File: config.mk
export PLATFORM = asap7
export DESIGN_NAME = uart_tx_core
export DESIGN_NICKNAME = d
export VERILOG_FILES = /design/src/rtl/uart_tx_core.sv
export SDC_FILE = /design/constraint.sdc
export NUM_CORES = 1
export LEC_CHECK = 0
export ABC_AREA = 1
export BUFFER_PORTS_ARGS = -buffer_cell BUFx4_ASAP7_75t_R
export CAP_MARGIN = 20
export CELL_PAD_IN_SITES_DETAIL_PLACEMENT = 0
export CELL_PAD_IN_SITES_GLOBAL_PLACEMENT = 1
export CORE_UTILIZATION = 44
export CORNER = TC
export DETAILED_ROUTE_END_ITERATION = 12
export MAX_ROUTING_LAYER = M5
export PLACE_DENSITY_LB_ADDON = 0.1
export RECOVER_POWER = 50
export SLEW_MARGIN = 25
export SYNTH_ARGS = -nofsm -noshare
export SYNTH_HDL_FRONTEND = slang
export SYNTH_SLANG_ARGS = --single-unit
File: constraint.sdc
# times in ps, capacitances in fF
create_clock -name clk -period 262 [get_ports clk]
set_input_delay 39.3 -clock clk [delete_from_list [all_inputs] [get_ports clk]]
set_output_delay 39.3 -clock clk [all_outputs]
set_load 5 [all_outputs]
File: src/rtl/uart_tx_core.sv
// UART transmitter with integrated bit-period timer: one byte per tx_start, serialised LSB-first on txd (8N1, or 8E1 with UART_TX_PARITY_EN).
// Latency: txd/tx_busy change on the edge after tx_start is accepted; tx_done pulses 10*BAUD_DIV (11*BAUD_DIV with parity) cycles later.
// Backpressure: tx_start is sampled only while tx_busy=0; requests made while busy are dropped, not queued.
//
// Optional feature macro: UART_TX_PARITY_EN (adds the even-parity bit and the PARITY state).
// Ports:
//   clk       - system clock, rising edge
//   rst_n     - asynchronous active-low reset (aborts any frame, txd returns high)
//   tx_start  - request strobe, honoured only when idle
//   tx_data   - byte to send, captured on acceptance
//   txd       - registered serial line, idle high
//   tx_busy   - registered, high from acceptance until the end of the stop bit
//   tx_done   - registered one-cycle pulse when the stop bit completes
module uart_tx_core #(
    parameter int CLK_HZ   = 50_000_000,
    parameter int BAUD     = 9600,
    parameter int BAUD_DIV = CLK_HZ / BAUD
) (
    input  logic       clk,
    input  logic       rst_n,
    input  logic       tx_start,
    input  logic [7:0] tx_data,
    output logic       txd,
    output logic       tx_busy,
    output logic       tx_done
);

    localparam logic [15:0] DIV_M1 = 16'(BAUD_DIV - 1);

    typedef enum logic [2:0] {
        IDLE   = 3'd0,
        START  = 3'd1,
        DATA   = 3'd2,
`ifdef UART_TX_PARITY_EN
        PARITY = 3'd3,
`endif
        STOP   = 3'd4
    } state_t;

    state_t      state_q, state_d;
    logic [15:0] cnt_q, cnt_d;
    logic [2:0]  idx_q, idx_d;
    logic [7:0]  shift_q, shift_d;
    logic        txd_q, txd_d;
    logic        busy_q, busy_d;
    logic        done_q, done_d;
    logic        bit_end;
`ifdef UART_TX_PARITY_EN
    // Parity is taken from the byte at acceptance, since the shift register
    // is consumed while the data bits go out.
    logic        par_q, par_d;
`endif

    assign bit_end = (cnt_q == DIV_M1);

    always_comb begin
        state_d = state_q;
        cnt_d   = cnt_q;
        idx_d   = idx_q;
        shift_d = shift_q;
        txd_d   = txd_q;
        busy_d  = busy_q;
        done_d  = 1'b0;
`ifdef UART_TX_PARITY_EN
        par_d   = par_q;
`endif

        // Free-running bit timer while a frame is in flight; the wrap is the
        // bit boundary, so every bit is exactly BAUD_DIV cycles with no drift.
        if (state_q != IDLE) begin
            cnt_d = bit_end ? 16'd0 : cnt_q + 16'd1;
        end

        case (state_q)
            IDLE: begin
                if (tx_start) begin
                    shift_d = tx_data;
                    busy_d  = 1'b1;
                    txd_d   = 1'b0;
                    cnt_d   = 16'd0;
                    idx_d   = 3'd0;
`ifdef UART_TX_PARITY_EN
                    par_d   = ^tx_data;
`endif
                    state_d = START;
                end
            end
            START: begin
                if (bit_end) begin
                    txd_d   = shift_q[0];
                    state_d = DATA;
                end
            end
            DATA: begin
                if (bit_end) begin
                    shift_d = {1'b0, shift_q[7:1]};
                    idx_d   = idx_q + 3'd1;
                    if (idx_q == 3'd7) begin
`ifdef UART_TX_PARITY_EN
                        txd_d   = par_q;
                        state_d = PARITY;
`else
                        txd_d   = 1'b1;
                        state_d = STOP;
`endif
                    end else begin
                        // Next bit is the one about to land in shift[0].
                        txd_d = shift_q[1];
                    end
                end
            end
`ifdef UART_TX_PARITY_EN
            PARITY: begin
                if (bit_end) begin
                    txd_d   = 1'b1;
                    state_d = STOP;
                end
            end
`endif
            STOP: begin
                if (bit_end) begin
                    busy_d  = 1'b0;
                    done_d  = 1'b1;
                    state_d = IDLE;
                end
            end
            default: begin
                txd_d   = 1'b1;
                busy_d  = 1'b0;
                state_d = IDLE;
            end
        endcase
    end

    always_ff @(posedge clk or negedge rst_n) begin
        if (!rst_n) begin
            state_q <= IDLE;
            cnt_q   <= 16'd0;
            idx_q   <= 3'd0;
            shift_q <= 8'd0;
            txd_q   <= 1'b1;
            busy_q  <= 1'b0;
            done_q  <= 1'b0;
`ifdef UART_TX_PARITY_EN
            par_q   <= 1'b0;
`endif
        end else begin
            state_q <= state_d;
            cnt_q   <= cnt_d;
            idx_q   <= idx_d;
            shift_q <= shift_d;
            txd_q   <= txd_d;
            busy_q  <= busy_d;
            done_q  <= done_d;
`ifdef UART_TX_PARITY_EN
            par_q   <= par_d;
`endif
        end
    end

    assign txd     = txd_q;
    assign tx_busy = busy_q;
    assign tx_done = done_q;

endmodule

File: asap7_excerpts/config.mk
# From asap7/config.mk (excerpt)
# The design's config.mk overrides what is set with ?=.
export DONT_USE_CELLS          = *x1p*_ASAP7* *xp*_ASAP7*
export DONT_USE_CELLS          += SDF* ICG*
export PLACE_DENSITY ?= 0.60
export MIN_ROUTING_LAYER       ?= M2
export MIN_CLK_ROUTING_LAYER   ?= M4
export MAX_ROUTING_LAYER       ?= M7
File: asap7_excerpts/tech.lef
# From asap7/lef/asap7_tech_1x_201209.lef (excerpt)
LAYER M1
  TYPE ROUTING ;
  DIRECTION VERTICAL ;
  PITCH 0.036 ;
  WIDTH 0.018 ;
END M1
LAYER M2
  TYPE ROUTING ;
  DIRECTION HORIZONTAL ;
  WIDTH 0.018 ;
  PITCH 0.045 0.036 ;
END M2
LAYER M3
  TYPE ROUTING ;
  DIRECTION VERTICAL ;
  PITCH 0.036 ;
  WIDTH 0.018 ;
END M3
LAYER M4
  TYPE ROUTING ;
  DIRECTION HORIZONTAL ;
  PITCH 0.048 ;
  WIDTH 0.024 ;
END M4
LAYER M5
  TYPE ROUTING ;
  DIRECTION VERTICAL ;
  PITCH 0.048 ;
  WIDTH 0.024 ;
END M5
LAYER M6
  TYPE ROUTING ;
  DIRECTION HORIZONTAL ;
  PITCH 0.064 ;
  WIDTH 0.032 ;
END M6
LAYER M7
  TYPE ROUTING ;
  DIRECTION VERTICAL ;
  PITCH 0.064 ;
  WIDTH 0.032 ;
  TYPE ROUTING ;
  DIRECTION VERTICAL ;
END M7
# From asap7/lef/asap7sc7p5t_28_R_1x_220121a.lef (excerpt)
SITE asap7sc7p5t
  CLASS CORE ;
  SIZE 0.054 BY 0.270 ;
END asap7sc7p5t
File: asap7_excerpts/setRC.tcl
# From asap7/setRC.tcl (excerpt)
# Resistance in kohm and capacitance in fF, per um of wire. Final timing uses extracted values instead.
set_layer_rc -layer M2 -resistance 4.62311E-02 -capacitance 1.84542E-01
set_layer_rc -layer M3 -resistance 3.63251E-02 -capacitance 1.53955E-01
set_layer_rc -layer M4 -resistance 2.03083E-02 -capacitance 1.89434E-01
set_layer_rc -layer M5 -resistance 1.93005E-02 -capacitance 1.71593E-01
set_layer_rc -layer M6 -resistance 1.18619E-02 -capacitance 1.76146E-01
set_layer_rc -layer M7 -resistance 1.25311E-02 -capacitance 1.47030E-01
set_wire_rc -signal -resistance 3.23151E-02 -capacitance 1.73323E-01
set_wire_rc -clock -resistance 5.13971E-02 -capacitance 1.44549E-01
File: asap7_excerpts/cells.lib
/* An excerpt, not the whole library; the values are those that the flow read. Cells: for some kinds
   of gate, the type with the most total area after synthesis. It also covers part of the worst
   setup path after synthesis. Delay tables are given for some arcs of that path, cut to the rows
   and columns near its slews and loads. Further tables are examples, with their first few index
   points only. Units and nominal conditions, the same in each file, are given once. Everything else
   is left out. */
/* asap7/lib/NLDM/asap7sc7p5t_AO_RVT_TT_nldm_211120.lib.gz */
library (asap7sc7p5t_AO_RVT_TT_nldm_211120) {
  delay_model : table_lookup;
  capacitive_load_unit (1,ff);
  leakage_power_unit : "1pW";
  time_unit : "1ps";
  voltage_unit : "1V";
  nom_temperature : 25;
  nom_voltage : 0.7;
  operating_conditions (PVT_0P7V_25C) {
    process : 1;
    temperature : 25;
    voltage : 0.7;
  }
  lu_table_template (delay_template_7x7_x1) {
    variable_1 : input_net_transition;
    variable_2 : total_output_net_capacitance;
  }
  cell (AOI21x1_ASAP7_75t_R) {
    area : 0.11664;
    pin (Y) {
      direction : output;
      function : "(!A1 * !B) + (!A2 * !B)";
      timing () {
        related_pin : "A2";
        timing_sense : negative_unate;
        timing_type : combinational;
        cell_fall (delay_template_7x7_x1) {
          index_1 ("20, 40");
          index_2 ("5.76, 11.52");
          values ( \
            "25.9404, 42.3269", \
            "30.7354, 47.1422" \
          );
        }
      }
    }
    pin (A1) {
      direction : input;
      capacitance : 1.11252;
    }
    pin (A2) {
      direction : input;
      capacitance : 0.963289;
    }
    pin (B) {
      direction : input;
      capacitance : 1.13437;
    }
  }
}
/* asap7/lib/NLDM/asap7sc7p5t_INVBUF_RVT_TT_nldm_220122.lib.gz */
library (asap7sc7p5t_INVBUF_RVT_TT_nldm_211120) {
  lu_table_template (delay_template_7x7_x1) {
    variable_1 : input_net_transition;
    variable_2 : total_output_net_capacitance;
  }
  cell (BUFx6f_ASAP7_75t_R) {
    area : 0.1458;
    pin (Y) {
      direction : output;
      function : "A";
      timing () {
        related_pin : "A";
        timing_sense : positive_unate;
        timing_type : combinational;
        cell_fall (delay_template_7x7_x1) {
          index_1 ("5, 10");
          index_2 ("5.76, 11.52");
          values ( \
            "18.1043, 21.8641", \
            "19.9362, 23.7036" \
          );
        }
      }
    }
    pin (A) {
      direction : input;
      capacitance : 1.20287;
    }
  }
  cell (INVx4_ASAP7_75t_R) {
    area : 0.08748;
    pin (Y) {
      direction : output;
      function : "!A";
      timing () {
        related_pin : "A";
        timing_sense : negative_unate;
        timing_type : combinational;
        cell_rise (delay_template_7x7_x1) {
          index_1 ("40, 80");
          index_2 ("5.76, 11.52");
          values ( \
            "20.2065, 28.0286", \
            "27.3178, 38.2356" \
          );
        }
      }
    }
    pin (A) {
      direction : input;
      capacitance : 2.33645;
    }
  }
}
/* asap7/lib/NLDM/asap7sc7p5t_OA_RVT_TT_nldm_211120.lib.gz */
library (asap7sc7p5t_OA_RVT_TT_nldm_211120) {
  lu_table_template (delay_template_7x7_x1) {
    variable_1 : input_net_transition;
    variable_2 : total_output_net_capacitance;
  }
  power_lut_template (power_template_7x7_x1) {
    variable_1 : input_transition_time;
    variable_2 : total_output_net_capacitance;
  }
  cell (OAI21x1_ASAP7_75t_R) {
    area : 0.11664;
    leakage_power () {
      value : 140.085;
    }
    pin (Y) {
      direction : output;
      function : "(!A1 * !A2) + (!B)";
      timing () {
        related_pin : "A2";
        timing_sense : negative_unate;
        timing_type : combinational;
        cell_rise (delay_template_7x7_x1) {
          index_1 ("10, 20");
          index_2 ("0.72, 1.44");
          values ( \
            "11.6909, 14.5349", \
            "14.1583, 17.2087" \
          );
        }
      }
      internal_power () {
        related_pin : "B";
        when : "(!A1 * A2)";
        rise_power (power_template_7x7_x1) {
          index_1 ("5, 10, 20");
          index_2 ("0.72, 1.44");
          values ( \
            "0.340016, 0.343668", \
            "0.330112, 0.336726", \
            "0.325808, 0.327741" \
          );
        }
      }
    }
    pin (A1) {
      direction : input;
      capacitance : 1.1124;
    }
    pin (A2) {
      direction : input;
      capacitance : 0.952497;
    }
    pin (B) {
      direction : input;
      capacitance : 1.25069;
    }
  }
}
/* asap7/lib/NLDM/asap7sc7p5t_SEQ_RVT_TT_nldm_220123.lib */
library (asap7sc7p5t_SEQ_RVT_TT_nldm_220123) {
  lu_table_template (delay_template_7x7) {
    variable_1 : input_net_transition;
    variable_2 : total_output_net_capacitance;
  }
  power_lut_template (passive_power_template_7x1) {
    variable_1 : input_transition_time;
  }
  cell (DFFASRHQNx1_ASAP7_75t_R) {
    area : 0.37908;
    leakage_power () {
      value : 288.555;
    }
    pin (QN) {
      direction : output;
      function : "IQN";
      timing () {
        related_pin : "CLK";
        timing_sense : non_unate;
        timing_type : rising_edge;
        cell_fall (delay_template_7x7) {
          index_1 ("5, 10");
          index_2 ("2.88, 5.76");
          values ( \
            "67.2161, 80.6453", \
            "68.9454, 82.3745" \
          );
        }
      }
    }
    pin (CLK) {
      direction : input;
      capacitance : 0.462899;
      internal_power () {
        when : "(!D * !RESETN * !SETN * !QN)";
        rise_power (passive_power_template_7x1) {
          index_1 ("5, 10");
          values ( \
            "0.267014, 0.264108" \
          );
        }
      }
    }
    pin (D) {
      direction : input;
      capacitance : 0.561679;
    }
    pin (RESETN) {
      direction : input;
      capacitance : 0.73979;
    }
    pin (SETN) {
      direction : input;
      capacitance : 1.07945;
    }
    ff (IQN,IQNN) {
      clear : "!SETN";
      clocked_on : "CLK";
      next_state : "!D";
      preset : "!RESETN";
    }
  }
}
/* asap7/lib/NLDM/asap7sc7p5t_SIMPLE_RVT_TT_nldm_211120.lib.gz */
library (asap7sc7p5t_SIMPLE_RVT_TT_nldm_211120) {
  lu_table_template (delay_template_7x7_x1) {
    variable_1 : input_net_transition;
    variable_2 : total_output_net_capacitance;
  }
  cell (AND2x4_ASAP7_75t_R) {
    area : 0.1458;
    pin (Y) {
      direction : output;
      function : "(A * B)";
      timing () {
        related_pin : "B";
        timing_sense : positive_unate;
        timing_type : combinational;
        cell_fall (delay_template_7x7_x1) {
          index_1 ("40, 80, 160");
          index_2 ("2.88, 5.76, 11.52");
          values ( \
            "29.9107, 33.0329, 38.357", \
            "38.7101, 42.114, 47.6299", \
            "51.1006, 54.7865, 60.7765" \
          );
        }
      }
    }
    pin (A) {
      direction : input;
      capacitance : 1.02282;
    }
    pin (B) {
      direction : input;
      capacitance : 0.986417;
    }
  }
  cell (NAND2x1_ASAP7_75t_R) {
    area : 0.08748;
    leakage_power () {
      value : 91.2355;
    }
    pin (Y) {
      direction : output;
      function : "(!A) + (!B)";
    }
    pin (A) {
      direction : input;
      capacitance : 0.990183;
    }
    pin (B) {
      direction : input;
      capacitance : 0.990331;
    }
  }
  cell (NAND2x2_ASAP7_75t_R) {
    area : 0.1458;
    pin (Y) {
      direction : output;
      function : "(!A) + (!B)";
      timing () {
        related_pin : "B";
        timing_sense : negative_unate;
        timing_type : combinational;
        cell_rise (delay_template_7x7_x1) {
          index_1 ("5, 10, 20");
          index_2 ("1.44, 2.88");
          values ( \
            "8.55846, 11.6375", \
            "10.295, 13.3457", \
            "13.4508, 16.9193" \
          );
        }
      }
    }
    pin (A) {
      direction : input;
      capacitance : 1.92205;
    }
    pin (B) {
      direction : input;
      capacitance : 2.03952;
    }
  }
  cell (NOR2x1_ASAP7_75t_R) {
    area : 0.08748;
    leakage_power () {
      value : 82.0628;
    }
    pin (Y) {
      direction : output;
      function : "(!A * !B)";
    }
    pin (A) {
      direction : input;
      capacitance : 1.00136;
    }
    pin (B) {
      direction : input;
      capacitance : 1.01718;
    }
  }
}
After elaboration in Yosys (flattened, before gate mapping)
Cells that the tools add are included.
Widths: inputs -> output; s select.
{ "totals": {"regBits": 33, "in_bits": 11, "out_inout_bits": 3, "elab_cells": 55} }
{ "op_classes": {"addsub": 2, "n_eq_ne": 10, "mux": 26, "bitwise": 2, "n_reduce_logical": 8} }
{ "op_table": {"columns": ["cell", "count"], "rows": [
  ["$mux 16", 4],
  ["$mux 3", 7],
  ["$add 16x1->16 const B", 1],
  ["$eq 16x13->1 const B", 1],
  ["$mux 8", 2],
  ["$pmux 8 s2", 1],
  ["$pmux 3 s4", 1],
  ["$ne 2x2->1 const B", 5],
  ["$mux 1", 8],
  ["$eq 3x3->1 const B", 2],
  ["$pmux 3 s2", 1],
  ["$reduce_and 3->1", 2],
  ["$reduce_and 5->1", 1],
  ["$pmux 1 s4", 1],
  ["$reduce_and 4->1", 1],
  ["$add 3x1->3 const B", 1],
  ["$eq 3x1->1 const B", 1],
  ["$eq 3x2->1 const B", 1],
  ["$logic_not 3->1", 1],
  ["$pmux 1 s3", 1],
  ["$reduce_bool 3->1", 1],
  ["$not 1->1", 2],
  ["$reduce_bool 2->1", 1],
  ["$reduce_or 2->1", 1]
]} }

Longest topological paths before layout
{ "logic_depth": {"word_depth": 5, "ltp_mapped": 9, "mapped_depth_nobuf": 9} }

Least setup slack after synthesis
Ideal clock, no wire load.
{ "synth_path": {"path_kind": "register to register", "startpoint": "register cnt_q[9]", "endpoint": "register shift_q[1]", "setup_time_ps": 28.6, "t_arrival_ps": 254.2, "required_time_ps": 233.4, "path_slack_ps": -20.8, "stages_incl_launch_ff": 10, "n_path_buf": 1, "period_less_slack_ps": 282.8, "path_cell_list": "DFFASRHQNx1 INVx4 NOR2x2 NAND2x2 NOR2x2 NAND2x2 AOI21x1 AND2x4 BUFx6f OAI21x1"} }
{ "synth_via": {"elab_chain_cells": 3} }
{ "synth_rtl": {"columns": ["element", "line", "rtl"], "rows": [
  ["start: declaration", "41", "logic [15:0] cnt_q, cnt_d;"],
  ["start signal: assignment", "149", "cnt_q <= cnt_d;"],
  ["$eq 16x13->1", "54", "assign bit_end = (cnt_q == DIV_M1);"],
  ["$ne 2x2->1 (no line)", null, null],
  ["$reduce_and 3->1 (no line)", null, null],
  ["end signal: assignment", "151", "shift_q <= shift_d;"],
  ["end: declaration", "43", "logic [7:0] shift_q, shift_d;"]
]} }
No other way between the ends.
A chain may end at the register's enable or synchronous reset.

Worst setup path in the final report
{ "layout_path": {"startpoint": "register cnt_q[1]", "endpoint": "register cnt_q[10]"} }
{ "layout_via": {"elab_chain_cells": 5, "elab_cells_between_ends": 6, "classes_between": "add/sub (1); eq/ne (1); mux (4)"} }
{ "layout_rtl": {"columns": ["element", "line", "rtl"], "rows": [
  ["$add 16x1->16 or $eq 16x13->1 (tied branches)", "71, 54", null],
  ["$mux 16 *", "71", "cnt_d = bit_end ? 16'd0 : cnt_q + 16'd1;"],
  ["$mux 16 *", "70", "if (state_q != IDLE) begin"],
  ["$mux 16", "76", "if (tx_start) begin"],
  ["$mux 16 *", "74", "case (state_q)"],
  ["named net cnt_d[10]", "41", null]
]} }
The timed path passes the listed nets; every way through them passes the cells marked *.

Use of the excerpt's cells after synthesis
{ "synth_cell_usage": {"columns": ["cell", "count", "area_um2"], "rows": [
  ["DFFASRHQNx1", 33, 12.510],
  ["OAI21x1", 20, 2.333],
  ["NAND2x1", 24, 2.100],
  ["NOR2x1", 21, 1.837],
  ["NAND2x2", 4, 0.583],
  ["AOI21x1", 4, 0.467],
  ["BUFx6f", 2, 0.292],
  ["AND2x4", 1, 0.146],
  ["INVx4", 1, 0.087],
  ["types not in the excerpt (20)", 123, 11.270],
  ["total", 233, 31.624]
]} }

Slew, load and delay along the worst setup path after synthesis
Ideal clock, no wire load.
{ "synth_launch": {"path_kind": "register to register", "launch_clk_at_ps": 0.0} }
{ "synth_arcs": {"columns": ["cell", "arc", "edges", "input_transition_ps", "fanout", "output_load_fF", "cell_delay_ps"], "rows": [
  ["DFFASRHQNx1", "CLK -> QN", "rise -> fall", 0.0, 3, 3.48, 68.3],
  ["INVx4", "A -> Y", "fall -> rise", 42.0, 8, 6.73, 21.9],
  ["NOR2x2", "B -> Y", "rise -> fall", 25.4, 1, 2.04, 14.2],
  ["NAND2x2", "B -> Y", "fall -> rise", 19.7, 1, 2.05, 14.8],
  ["NOR2x2", "B -> Y", "rise -> fall", 16.5, 2, 3.05, 14.1],
  ["NAND2x2", "A -> Y", "fall -> rise", 17.7, 9, 6.54, 25.2],
  ["AOI21x1", "A2 -> Y", "rise -> fall", 36.3, 6, 5.86, 30.1],
  ["AND2x4", "B -> Y", "fall -> fall", 47.6, 2, 2.16, 30.8],
  ["BUFx6f", "A -> Y", "fall -> fall", 9.9, 10, 9.53, 22.4],
  ["OAI21x1", "A2 -> Y", "fall -> rise", 15.5, 1, 0.56, 12.4]
]} }
{ "synth_capture": {"t_arrival_ps": 254.2, "required_time_ps": 233.4, "path_slack_ps": -20.8} }

==> summary.txt <==
Outcome
  – Outcome: finished, final reports clean

STA
  – Fin. Hold Viols: 0
  – Final worst-path cycle share: 99.9%
  – Final setup viols: 0
  – Setup TNS: 0 ps
  – Worst slew margin: 53.8%
  – Worst Setup Slack, final: 0.179 ps
  – RSZ-0062 raised after global routing: true
  – Worst Skew: 4.81 ps
  – Post-route minimum period: 262 ps
  – Slew Limit Fails: 0
  – Worst-margin pin slew: 148 ps
  – FMAX: 3820 MHz

Critical path
  – Setup CP Type: reg -> reg
  – CP Capture Type: register
  – Register-to-Register Path Depth: 8
  – Type of origin of the critical path: register
  – FF-to-FF setup slack: 0.2 ps
  – Capture point of the worst reg-to-reg path: cnt_q[10]
  – Worst setup path end: cnt_q[10]
  – Crit-path max FO: 4
  – Data required time of the critical path: 297 ps
  – Reg-to-Reg Start: cnt_q[1]
  – CP startpoint: cnt_q[1]
  – Arr. time, crit path: 297 ps

Finish
  – Final core occ: 56.7%
  – Share of cells above drive strength 1: 29.8%
  – Area grow syn2layout: 26.4%
  – Ant diodes: 0
  – Final cell count without fillers: 381
  – Multi-input gate area: 17.1 sq um
  – FF+latch area: 12.5 sq um
  – Nets: 330
  – Post-route cell area: 40.0 sq um
  – # fillers: 410

Synth
  – Ys Warns: 1
  – Most frequent cell after synthesis: DFFASRHQNx1
  – Share of flip-flops with an asynchronous set or reset: 100%
  – Yosys cell types: 29
  – Post-Syn Area: 31.6 sq um
  – Largest area contributor in the netlist: DFFASRHQNx1
  – Top cells by area, synth: DFFASRHQNx1, OAI21x1, NAND2x1
  – Yosys reg bits: 33
  – Most used DFF post-synth: DFFASRHQNx1
  – Post-synthesis instance total: 233
  – Sequential-to-total area share from yosys stat: 39.6%
  – Area fraction of the dominant cell type after synthesis: 39.6%
  – Synth cell count leaders: DFFASRHQNx1, INVx1, NAND2x1
  – Syn_area_per_cell: 0.136 sq um

Die
  – Die ar.: 110 sq um
  – I/O pin count: 14
  – Die span in x: 10.5 um
  – Die outline height: 10.5 um
  – Row count: 31
  – Starting Density: 44.9%
  – Core area: 70.5 sq um

Placed design
  – Dpl ws: -6.00 ps
  – IO buf count: 13
  – HPWL Detailed: 456 um
  – Placement Cell Area: 38.8 sq um
  – GP Congestion: 0.634
  – DP Cell Count: 368

Worst hold path
  – Hold/Removal Path Class: in -> reg

Power and ir drop
  – Combinational power share: 62.1%
  – LEAKAGE: 31.1 nW
  – Clock Power Share: 11.2%
  – Maximum vdd drop: 5.27 mV
  – Sequential power share: 26.7%
  – Switching share of total power: 46.7%
  – Power Density: 19000 nW/um^2
  – Sw Pwr: 0.354 mW
  – Internal power: 0.404 mW

Global routing
  – Grt M2 use: 17.2%
  – Largest net degree at the start of global routing: 34
  – First-pass GRT wire length: 1.01 mm
  – GRT Overall Usage: 9.31%
  – Grt ovf: 0
  – Vias in the first global route: 2167
  – GRT busiest layer: M2
  – M3 usage: 14.3%
  – M4 GRT Util: 1.84%

Drt
  – DR DRC count: 0
  – Routed vias: 2245
  – Wire per inst: 1.56 um
  – Post-Route WL: 595 um
  – Initial DRT Pass Iterations: 4
  – 1st-iter DRT viols: 27
  – Antenna viol nets, final: 0
  – DR vias/cell: 5.89

Run
  – Max Cap Viol: 0

Clocking
  – Worst-skew pair later-pin latency: 52 ps
  – Root Buffer: BUFx2
  – CTS buffer count: 5
  – Max Root-Sink Buffers: 2
  – CTS clk-pin slew, worst paths: 31 ps
  – CTS sink count: 33
  – H-tree depth: 2
  – CTS tree: done
## cells in the final DEF (no fill, tap or decap), types with 12 or more instances in the layout
| master | instances |
|---|---|
| DFFASRHQNx1 | 33 |
| NAND2x1 | 23 |
| BUFx3 | 37 |
| NOR2x1 | 21 |
| INVx1 | 30 |
| AND3x1 | 13 |
| OAI21x1 | 20 |
| BUFx4 | 12 |
| TIEHIx1 | 33 |
| AO21x1 | 17 |
## critical path: stages (launching register included)
cell and delay, ps:
DFFASRHQNx1 73, NOR2x2 24, NAND2x1 21, NOR2x1 22, NAND3x1 25, NOR2x1 25
BUFx3 26, NOR2x1 9, AO21x1 18
## through the flow
stage / power, mW / hold slack [ps]
after CTS: 0.754 / 10.9
after floorplan: 0.584 / 12.6
final: 0.758 / 12.6
after global placement: 0.669 / 56.2
after detailed placement: 0.670 / 57.1
after global routing: 0.793 / 8.44
## cell type report
| type | instances | area share (%) |
|---|---|---|
| multi-input cells | 158 | 42.7 |
| flip-flops and latches | 33 | 31.3 |
| repair buffers | 53 | 12.3 |
| well taps | 62 | 4.52 |
| inverters | 35 | 4.09 |
| tie cells | 33 | 3.61 |
| clock buffers | 7 | 1.53 |
## what timing repair did
| action | 4_1_cts | 5_1_grt |
|---|---|---|
| setup buffers | 0 | 5 |
| endpoints found under the setup margin | 2 | 9 |
| pin swaps | 3 | 2 |
| hold endpoints to repair | 20 | 0 |
| gates resized for setup | 1 | 1 |
| hold buffers | 1 | 0 |
## registers in the layout, indices dropped and copies added, names as in the netlist
signal	count
state_q	3
cnt_q	16
tx_done	1
tx_busy	1
txd	1
idx_q	3
shift_q	8
## kinds of logic after synthesis
kind of cell / count (synthesis) / synth area share [%]
AOI/OAI and AO/OA: 53 / 18.5
xor gates and xnor gates: 3 / 1.52
buffers and inverters: 41 / 7.01
DFF: 33 / 39.6
other: 1 / 0.138
and+or+nand+nor: 102 / 33.2
## routing by layer
metal / routed length, um / vias up / part of all wire (%)
M7: 0 / - / 0
M6: 0 / 0 / 0
M5: 9 / 0 / 1.5
M4: 41 / 14 / 6.9
M3: 289 / 96 / 49
M2: 255 / 1229 / 43
M1: - / 906 / -
## power by group through the flow
stage               logic (mW)  registers [mW]  clock network (mW)
floorplan                0.377           0.207                   0
global placement         0.462           0.207                   0
detailed placement       0.462           0.207                   0
CTS                      0.464           0.203              0.0868
global route             0.497           0.205              0.0902
finish                   0.471           0.202              0.0847
## worst min path at each step
stage | startpoint | to | slack (ps) | cells past startpoint
floorplan | rst_n | txd | 13 | 0
global placement | shift_q[0] | shift_q[0] | 56 | 1
detailed placement | shift_q[0] | shift_q[0] | 57 | 1
CTS | tx_start | state_q[0] | 11 | 2
global route | tx_start | state_q[0] | 8 | 2
finish | tx_start | state_q[0] | 13 | 2
(Power assumes the default switching activity.)
